File: src/rtl/mestre_polinomio_pkg.sv
// Shared definitions for the polynomial-unit initiator and its handshake.
// State encoding is 3 bits and matches the handshake used by projeto.
package mestre_polinomio_pkg;

    localparam int TIMEOUT_PADRAO = 64;

    typedef enum logic [2:0] {
        OCIOSO  = 3'd0,
        DISPARA = 3'd1,
        ESPERA  = 3'd2,
        CAPTURA = 3'd3,
        LIBERA  = 3'd4,
        FIM     = 3'd5
    } estado_t;

endpackage

File: src/rtl/mestre_polinomio_temporizador.sv
// Handshake watchdog: cleared on state entry, counts while waiting on LED.
// Saturates at TIMEOUT-1 and flags expiry.
module mestre_polinomio_temporizador
    import mestre_polinomio_pkg::*;
#(
    parameter int TIMEOUT = TIMEOUT_PADRAO
) (
    input  logic ck,
    input  logic rst,
    input  logic limpa_i,
    input  logic conta_i,
    output logic expirou_o
);

    localparam int LT = (TIMEOUT > 2) ? $clog2(TIMEOUT) : 1;

    logic [LT-1:0] cont_q, cont_d;

    assign expirou_o = (cont_q == LT'(TIMEOUT - 1));

    always_comb begin
        cont_d = cont_q;
        if (limpa_i) begin
            cont_d = '0;
        end else if (conta_i && !expirou_o) begin
            cont_d = cont_q + LT'(1);
        end
    end

    always_ff @(posedge ck or posedge rst) begin
        if (rst) begin
            cont_q <= '0;
        end else begin
            cont_q <= cont_d;
        end
    end

endmodule

File: src/rtl/mestre_polinomio.sv
// Initiator for projeto: sweeps X over N values with fixed A/B/C,
// issues one job per X and streams each result out with its index.
module mestre_polinomio
    import mestre_polinomio_pkg::*;
#(
    parameter int LARGURA   = 16,
    parameter int LARG_CONT = 8,
    parameter int TIMEOUT   = TIMEOUT_PADRAO
) (
    input  logic                 ck,
    input  logic                 rst,
    input  logic                 cmd_inicio,
    input  logic [LARGURA-1:0]   x0,
    input  logic [LARG_CONT-1:0] n_jobs,
    input  logic [LARGURA-1:0]   a_in,
    input  logic [LARGURA-1:0]   b_in,
    input  logic [LARGURA-1:0]   c_in,
    output logic                 inicio,
    output logic                 pronto,
    output logic [LARGURA-1:0]   X,
    output logic [LARGURA-1:0]   A,
    output logic [LARGURA-1:0]   B,
    output logic [LARGURA-1:0]   C,
    input  logic [LARGURA-1:0]   Resultado,
    input  logic                 LED,
    output logic [LARGURA-1:0]   res_dado,
    output logic [LARG_CONT-1:0] res_indice,
    output logic                 res_valido,
    output logic                 ocupado,
    output logic                 fim,
    output logic                 erro_timeout
);

    estado_t estado_q, estado_d;

    logic [LARGURA-1:0]   x_q, x_d, a_q, a_d, b_q, b_d, c_q, c_d;
    logic [LARG_CONT-1:0] n_q, n_d, idx_q, idx_d;
    logic [LARGURA-1:0]   res_dado_q, res_dado_d;
    logic [LARG_CONT-1:0] res_indice_q, res_indice_d;
    logic inicio_q, inicio_d, pronto_q, pronto_d;
    logic res_valido_q, res_valido_d;
    logic ocupado_q, ocupado_d, fim_q, fim_d;
    logic erro_q, erro_d;
    logic expirou, ultimo;

    mestre_polinomio_temporizador #(
        .TIMEOUT (TIMEOUT)
    ) u_temp (
        .ck        (ck),
        .rst       (rst),
        .limpa_i   (estado_d != estado_q),
        .conta_i   ((estado_q == ESPERA) || (estado_q == LIBERA)),
        .expirou_o (expirou)
    );

    assign ultimo = (idx_q == n_q - LARG_CONT'(1));

    always_comb begin
        estado_d     = estado_q;
        x_d          = x_q;
        a_d          = a_q;
        b_d          = b_q;
        c_d          = c_q;
        n_d          = n_q;
        idx_d        = idx_q;
        res_dado_d   = res_dado_q;
        res_indice_d = res_indice_q;
        ocupado_d    = ocupado_q;
        erro_d       = erro_q;
        // Strobes follow the state one cycle later so every output is a flop.
        inicio_d     = (estado_q == DISPARA);
        pronto_d     = (estado_q == CAPTURA);
        res_valido_d = (estado_q == CAPTURA);
        fim_d        = (estado_q == FIM);
        unique case (estado_q)
            OCIOSO: begin
                if (cmd_inicio) begin
                    x_d       = x0;
                    a_d       = a_in;
                    b_d       = b_in;
                    c_d       = c_in;
                    n_d       = n_jobs;
                    idx_d     = '0;
                    erro_d    = 1'b0;
                    ocupado_d = 1'b1;
                    estado_d  = (n_jobs == '0) ? FIM : DISPARA;
                end
            end
            DISPARA: estado_d = ESPERA;
            ESPERA: begin
                if (LED) begin
                    estado_d = CAPTURA;
                end else if (expirou) begin
                    erro_d   = 1'b1;
                    estado_d = FIM;
                end
            end
            CAPTURA: begin
                res_dado_d   = Resultado;
                res_indice_d = idx_q;
                estado_d     = LIBERA;
            end
            LIBERA: begin
                if (!LED) begin
                    if (ultimo) begin
                        estado_d = FIM;
                    end else begin
                        x_d      = x_q + LARGURA'(1);
                        idx_d    = idx_q + LARG_CONT'(1);
                        estado_d = DISPARA;
                    end
                end else if (expirou) begin
                    erro_d   = 1'b1;
                    estado_d = FIM;
                end
            end
            FIM: begin
                ocupado_d = 1'b0;
                estado_d  = OCIOSO;
            end
            default: estado_d = OCIOSO;
        endcase
    end

    always_ff @(posedge ck or posedge rst) begin
        if (rst) begin
            estado_q     <= OCIOSO;
            x_q          <= '0;
            a_q          <= '0;
            b_q          <= '0;
            c_q          <= '0;
            n_q          <= '0;
            idx_q        <= '0;
            res_dado_q   <= '0;
            res_indice_q <= '0;
            inicio_q     <= 1'b0;
            pronto_q     <= 1'b0;
            res_valido_q <= 1'b0;
            ocupado_q    <= 1'b0;
            fim_q        <= 1'b0;
            erro_q       <= 1'b0;
        end else begin
            estado_q     <= estado_d;
            x_q          <= x_d;
            a_q          <= a_d;
            b_q          <= b_d;
            c_q          <= c_d;
            n_q          <= n_d;
            idx_q        <= idx_d;
            res_dado_q   <= res_dado_d;
            res_indice_q <= res_indice_d;
            inicio_q     <= inicio_d;
            pronto_q     <= pronto_d;
            res_valido_q <= res_valido_d;
            ocupado_q    <= ocupado_d;
            fim_q        <= fim_d;
            erro_q       <= erro_d;
        end
    end

    assign inicio       = inicio_q;
    assign pronto       = pronto_q;
    assign X            = x_q;
    assign A            = a_q;
    assign B            = b_q;
    assign C            = c_q;
    assign res_dado     = res_dado_q;
    assign res_indice   = res_indice_q;
    assign res_valido   = res_valido_q;
    assign ocupado      = ocupado_q;
    assign fim          = fim_q;
    assign erro_timeout = erro_q;

endmodule

File: config.mk
export PLATFORM = ihp-sg13g2
export DESIGN_NAME = mestre_polinomio
export DESIGN_NICKNAME = d
export VERILOG_FILES = /design/src/rtl/mestre_polinomio_pkg.sv /design/src/rtl/mestre_polinomio_temporizador.sv /design/src/rtl/mestre_polinomio.sv
export SDC_FILE = /design/constraint.sdc
export NUM_CORES = 1
export LEC_CHECK = 0
export BUFFER_PORTS_ARGS = -buffer_cell sg13g2_buf_2
export CAP_MARGIN = 0
export CORE_MARGIN = 20
export CORE_UTILIZATION = 52
export CTS_CLUSTER_SIZE = 8
export DETAILED_ROUTE_END_ITERATION = 7
export PLACE_DENSITY = 0.94
export SYNTH_ARGS = -nofsm -noshare
export SYNTH_HDL_FRONTEND = slang
export SYNTH_SLANG_ARGS = --single-unit
File: constraint.sdc
create_clock -name ck -period 3.45 [get_ports ck]
set_input_delay 0.5175 -clock ck [delete_from_list [all_inputs] [get_ports ck]]
set_output_delay 0.5175 -clock ck [all_outputs]
set_load 0.02 [all_outputs]
==> metrics.md, run 1 <==
| Metric | Value |
|---|---|
| Result of the run | finished, violations left |
| Failing checks | max-fanout violations |
| Number of antenna violations at the first check in global routing | 0 |
| Critical path startpoint category | flip-flop |
| Syn Std Cell Area | 0.009836 mm² |
| Critical path capture point type | flip-flop |
| Final Max Tran Viols | 0 |
| Sink Count | 118 |
| Standby leakage power | 454.0 nW |
| Worst-Skew Late Latency | 430 ps |
| Top area cells in the synthesized netlist | sg13g2_dfrbpq_1, sg13g2_mux2_1, sg13g2_a21oi_1 |
| Overall power consumption | 5.784 mW |
| Routability cong. | 0.5620 |
| Critical R2R Launch | estado_q[1]$_DFF_PP0_ |
| IO Pins | 186 |
| Count of synthesis-stage warnings from yosys | 1 |
| Final period utilization | 50.57% |
| Total length of routed wires | 22910 µm |
| Class of the most critical hold timing path | reg2reg |
| Maximum capacitance violations | 0 |
| Routed length per instance | 30.87 µm |
| CTS tree | done |
| FP Rows | 35 |
| Area of the core | 0.01816 mm² |
| Most area-hungry cell type in the Yosys netlist | sg13g2_dfrbpq_1 |
| Pins over their fanout limit | 1 |
| Worst IR drop on VDD | 0.006726 V |
| Final #Nets | 826 |
| Register bit count reported by yosys | 118 |
| Detailed Routing Iterations Pass 1 | 4 |
| Cts hold-fix bufs | 0 |
| Area growth, synth to finish | 26.64% |
| Transition time of the tightest slew-check pin | 289.4 ps |
| Clock skew after layout | 14.34 ps |
| Leading cell type in the layout, fill and taps excluded | sg13g2_buf_2 |
| Setup slack on the worst flop-to-flop path | 1710 ps |
| Proportion of synthesized chip area in sequential cells | 58.77% |
| Post-route antenna net violation count | 0 |
| Width of the chip | 177.5 µm |
| Endpoint required time on the critical path | 3750 ps |
| Drt first-iter violations | 209 |
| Maximum root-to-sink buffer count | 3 |
| Half-perimeter wire length of the detailed placement result | 17730 µm |
| Critical path fanouts, max | 8 |
| Port Buf Inserts | 185 |
| Power Density | 464.3 mW/mm² |
| Max frequency | 573.1 MHz |
| End point of the critical path | B[5]$_DFFE_PP0P_ |
| Share of the synthesized area in the top cell type | 58.77% |
| # Post-CTS Setup Buffers | 0 |
| Setup repair after global routing missed its margin | false |
| Data arrival, critical path | 2040 ps |
| Layout cell share with drive strength beyond 1 | 31.81% |
| Die Footprint | 0.03152 mm² |
| Total number of H-tree levels | 5 |
| Cell at the root of the clock tree | sg13g2_buf_4 |
| Vias in the first global route | 4632 |
| Class of the most critical setup path | reg2reg |
| Via count | 4486 |
| Setup crit start | estado_q[1]$_DFF_PP0_ |
| Final Hold Violating Endpoints | 0 |
| Worst Reg-to-Reg Cells | 7 |
| TritonCTS buffer count | 49 |
| Post-route minimum period | 1745 ps |
| Accumulated negative setup slack | 0 ps |
| Tap Count | 0 |
| Largest net degree at the start of global routing | 17 |
| Drt via density | 6.046 |
| Cells resized by post-CTS repair | 0 |
| Synthesized area per cell | 20.36 µm² |
| Vertical die dimension | 177.5 µm |
| Antenna Cells | 0 |
| Final core utilization | 68.58% |
| Number of setup violations in the final report | 0 |
| GRT Util Overall | 9.588% |
| Capture point of the worst reg-to-reg path | B[5]$_DFFE_PP0P_ |
| Relative slew margins | 88.46% |
| Synthesized Nets | 575 |
| Remaining DRCs | 0 |
| Clock-pin slew on the worst setup and hold paths | 40 ps |
| Count of unique library cells instantiated by Yosys | 30 |
| Starting density of the core | 54.16% |
| Global-route congestion overflow total | 0 |
| Commonest cells after routing, fill and taps aside | sg13g2_buf_2, sg13g2_dfrbpq_1, sg13g2_mux2_1, sg13g2_a21oi_1, sg13g2_buf_1 |
| Wire length of the first global-routing pass | 34010 µm |
| Gate count of the mapped netlist | 483 |
[per-layer routing]
layer / part of all wire (%) / wire, µm / GRT usage [%] / vias up
Metal1: - / - / - / 2291
Metal4: 4.3 / 993 / 0.3476 / 0
Metal5: 0 / 0 / 0 / -
Metal3: 45 / 10330 / 14.92 / 143
Metal2: 51 / 11580 / 24.20 / 2052
[area by class of cell]
cell class              instances  area, µm²
repair buffers                234       2034
clock buffers                  49      856.4
fillers                       799       5706
clock inverters                10      54.43
inverters                      17      92.53
flip-flops and latches        118       5781
multi-input cells             314       3638
[flip-flops by register name, indices dropped and copies added, names as in the netlist, 3 cells and up]
signal,flops
res_dado,16
idx_q,8
X,16
C,16
estado_q,3
n_q,8
u_temp.cont_q,6
A,16
res_indice,8
B,16
[kinds of logic (layout without fill, tap and decap cells)]
kind of cell | count (synthesis) | in the layout | share of synthesized area (%)
and+or+nand+nor | 125 | 125 | 11.31
DFF | 118 | 118 | 58.77
AOI/OAI and AO/OA | 98 | 98 | 9.481
muxes | 75 | 75 | 13.84
buffers and inverters | 51 | 310 | 4.243
xor gates and xnor gates | 16 | 16 | 2.361
[cells in the mapped netlist, drive strengths merged]
| library cell | instances |
|---|---|
| dfrbpq | 118 |
| mux2 | 75 |
| a21oi | 64 |
| buf | 34 |
| nor2 | 32 |
| nand2 | 24 |
| o21ai | 22 |
| inv | 17 |
| nor3 | 12 |
| and2 | 11 |
| nand3 | 11 |
| a21o | 8 |
| xnor2 | 8 |
| xor2 | 8 |
| nor2b | 7 |
| nand4 | 6 |
| or2 | 6 |
| and3 | 4 |
| and4 | 4 |
| nor4 | 3 |
| a221oi | 2 |
| a22oi | 2 |
| nand2b | 2 |
| nand3b | 2 |
| or4 | 1 |
[worst min path at each step]
stage | startpoint | endpoint | slack (ps) | cells after the start
floorplan | u_temp.cont_q[5]$_DFFE_PP0P_ | u_temp.cont_q[5]$_DFFE_PP0P_ | 260 | 2
global placement | res_indice[2]$_DFFE_PP0P_ | res_indice[2]$_DFFE_PP0P_ | 270 | 2
detailed placement | res_indice[7]$_DFFE_PP0P_ | res_indice[7]$_DFFE_PP0P_ | 280 | 2
CTS | a_in[15] | A[15]$_DFFE_PP0P_ | 270 | 2
global route | a_in[10] | A[10]$_DFFE_PP0P_ | 260 | 2
finish | res_indice[2]$_DFFE_PP0P_ | res_indice[2]$_DFFE_PP0P_ | 280 | 2
[stage by stage]
stage	hold WS, ps	instances	area [µm²]	setup slack [ps]
global placement	272.7	683	11550	1803
floorplan	261.9	483	9836	702.5
global route	257.1	742	12460	1563
finish	284.4	742	12460	1705
CTS	270.5	742	12460	1725
detailed placement	278.3	683	11550	1674
[report_power, final]
group	internal, mW	switching [mW]
Clock	0.696	0.419
Combinational	0.803	0.952
Sequential	2.66	0.253
Total	4.16	1.62
[worst max-delay path, stage by stage, from the launching register on]
cell and delay (ps):
sg13g2_dfrbpq_1 200, sg13g2_buf_1 150, sg13g2_nor2_2 160, sg13g2_nand3_1 260
sg13g2_buf_1 200, sg13g2_buf_1 210, sg13g2_buf_1 230, sg13g2_mux2_1 200
No activity file was read; power rests on OpenSTA's default activity.
==> run 2: changes to the inputs <==
CORE_UTILIZATION = 47   (was 52)
PLACE_DENSITY = 0.9   (was 0.94)
clock period = 1.5 ns   (was 3.45 ns; I/O delays follow)
==> metrics.md, run 2 (synthesized netlist as in run 1, its figures left out) <==
| Metric | Value |
|---|---|
| Total number of H-tree levels | 5 (unchanged) |
| Layout cell share with drive strength beyond 1 | 32.89% (+1.1 points) |
| Slowest-stage cell, CP | sg13g2_or4_1 |
| Final Hold Violating Endpoints | 0 (unchanged) |
| Setup repair after global routing missed its margin | false |
| Endpoint required time on the critical path | 1740 ps (-2010 ps) |
| TritonCTS buffer count | 49 (unchanged) |
| Transition time of the tightest slew-check pin | 355.4 ps (+66.05 ps) |
| Metal2 usage | 22.34% (-1.9 points) |
| Standby leakage power | 559.5 nW (+23%) |
| Delay contributed by the slowest stage of the critical path | 220 ps (-40 ps) |
| Drt first-iter violations | 224 (+7.2%) |
| Maximum capacitance violations | 0 (unchanged) |
| Critical R2R Launch | n_q[3]$_DFFE_PP0P_ |
| Max frequency | 703.1 MHz (+23%) |
| Number of antenna violations at the first check in global routing | 0 (unchanged) |
| Number of setup violations in the final report | 0 (unchanged) |
| Leading cell type in the layout, fill and taps excluded | sg13g2_buf_2 |
| Final #Nets | 844 (+2.2%) |
| Post-route antenna net violation count | 0 (unchanged) |
| Data arrival, critical path | 1670 ps (-370 ps) |
| Width of the chip | 184.7 µm (+4.0%) |
| Maximum root-to-sink buffer count | 3 (unchanged) |
| Critical path fanouts, max | 8 (unchanged) |
| Relative slew margins | 85.83% (-2.6 points) |
| Critical path startpoint category | flip-flop |
| Filler cells | 907 (+14%) |
| Via count | 4566 (+1.8%) |
| Worst-Skew Late Latency | 360 ps (-70 ps) |
| Die Footprint | 0.03410 mm² (+8.2%) |
| Vias in the first global route | 4777 (+3.1%) |
| Worst slack at placement | -35.50 ps (-1709 ps) |
| Detailed Routing Iterations Pass 1 | 4 (unchanged) |
| Setup crit start | n_q[3]$_DFFE_PP0P_ |
| Clock-pin slew on the worst setup and hold paths | 20 ps (-20 ps) |
| GRT Util Overall | 8.807% (-0.78 points) |
| Remaining DRCs | 0 (unchanged) |
| Largest net degree at the start of global routing | 17 (unchanged) |
| Area of the core | 0.02021 mm² (+11%) |
| Commonest cells after routing, fill and taps aside | sg13g2_buf_2, sg13g2_dfrbpq_1, sg13g2_mux2_1, sg13g2_a21oi_1, sg13g2_buf_1 |
| Starting density of the core | 48.68% (-5.5 points) |
| Sink Count | 118 (unchanged) |
| Worst IR drop on VDD | 0.01144 V (+70%) |
| Cell-by-cell trace of the critical path | nor4_2 -> buf_2 -> and4_1 -> nor3_1 -> or4_1 -> and2_2 -> buf_1 -> a21o_1 |
| Tap Count | 0 (unchanged) |
| Metal3 Resource Use GR | 13.75% (-1.2 points) |
| Half-perimeter wire length of the detailed placement result | 17500 µm (-1.3%) |
| Metal4 track demand over resource in global routing | 0.1328% (-0.21 points) |
| CTS tree | done |
| Routed length per instance | 29.69 µm (-3.8%) |
| Port Buf Inserts | 185 (unchanged) |
| Critical path capture point type | flip-flop |
| Routability cong. | 0.5536 (-1.5%) |
| Startpoint of the worst hold path | c_in[3] |
| FP Rows | 37 (+5.7%) |
| Drt via density | 6.008 (-0.63%) |
| IO Pins | 186 (unchanged) |
| Antenna Cells | 0 (unchanged) |
| Cts hold-fix bufs | 0 (unchanged) |
| Final period utilization | 94.82% (+44 points) |
| Post-route minimum period | 1422 ps (-322.5 ps) |
| Total length of routed wires | 22570 µm (-1.5%) |
| Final Max Tran Viols | 0 (unchanged) |
| Vertical die dimension | 184.7 µm (+4.0%) |
| Wire length of the first global-routing pass | 34090 µm (+0.24%) |
| Result of the run | finished, violations left |
| Area growth, synth to finish | 34.92% |
| Global-route congestion overflow total | 0 (unchanged) |
| Pins over their fanout limit | 1 (unchanged) |
| Hold Path Stages | 2 (unchanged) |
| Clock skew after layout | 3.805 ps (-10.53 ps) |
| Worst Reg-to-Reg Cells | 8 (+1) |
| Class of the most critical hold timing path | in2reg |
| Failing checks | max-fanout violations |
| Final core utilization | 65.67% (-2.9 points) |
| Class of the most critical setup path | reg2reg |
| Post-route setup slack | 77.69 ps (-1628 ps) |
| GR peak layer | Metal2 |
| Cell at the root of the clock tree | sg13g2_buf_8 |
| Power Density | 1146 mW/mm² (+150%) |
==> run 2: what timing repair did <==
action,4_1_cts,5_1_grt
resized for setup,0,10
pin swaps,1,0
setup buffers,1,0
setup endpoints to repair,18,22
==> run 2: layout make-up <==
class / count / area [µm²] / area share [%]
inverters: 17 / 94.35 / 0.7110
clock inverters: 10 / 54.43 / 0.4102
multi-input cells: 314 / 3640 / 27.43
repair buffers: 252 / 2194 / 16.53
flip-flops and latches: 118 / 5784 / 43.59
clock buffers: 49 / 1504 / 11.33
==> run 2: worst paths after layout <==
check                                       endpoint  slack (ps)
min reg2reg                res_indice[1]$_DFFE_PP0P_         280
max                             idx_q[4]$_DFFE_PP0P_          80
max reg2reg                     idx_q[4]$_DFFE_PP0P_          80
max in group asynchronous          A[14]$_DFFE_PP0P_         860
min                                 C[3]$_DFFE_PP0P_          60
min in group asynchronous       idx_q[0]$_DFFE_PP0P_         280
==> run 2: metal layers <==
layer	part of all wire, %	wire, µm	up-vias
Metal1	-	-	2322
Metal2	52	11700	2120
Metal3	45	10130	122
Metal4	3.2	727	2
Metal5	0.013	3	-
==> run 2: critical path, delay by kind of cell (launching register included) <==
family | cells | cell delay (ps)
AND/OR/NAND/NOR | 5 | 720
buffers and inverters | 2 | 260
flip-flops | 1 | 200
AO/OA/AOI/OAI | 1 | 120
==> run 2: power by group <==
group          internal, mW  total, mW  switching [mW]
clock                  3.17       4.39            1.21
sequential             6.14       6.74           0.604
combinational          1.89       4.08            2.19
total                  11.2       15.2            4.01
==> run 2: metrics by stage <==
| stage | cell area [µm²] | cells | power (mW) | TNS (ps) | hold WS (ps) |
|---|---|---|---|---|---|
| final | 13270 | 760 | 15.21 | 0 | 55.69 |
| after floorplan | 9838 | 483 | 9.247 | 0 | 261.9 |
| after global routing | 13270 | 760 | 15.83 | 0 | 27.05 |
| after detailed placement | 11680 | 700 | 10.81 | -202.4 | 278.5 |
| after CTS | 13250 | 760 | 15.27 | 0 | 35.98 |
| after global placement | 11680 | 700 | 10.61 | 0 | 272.9 |
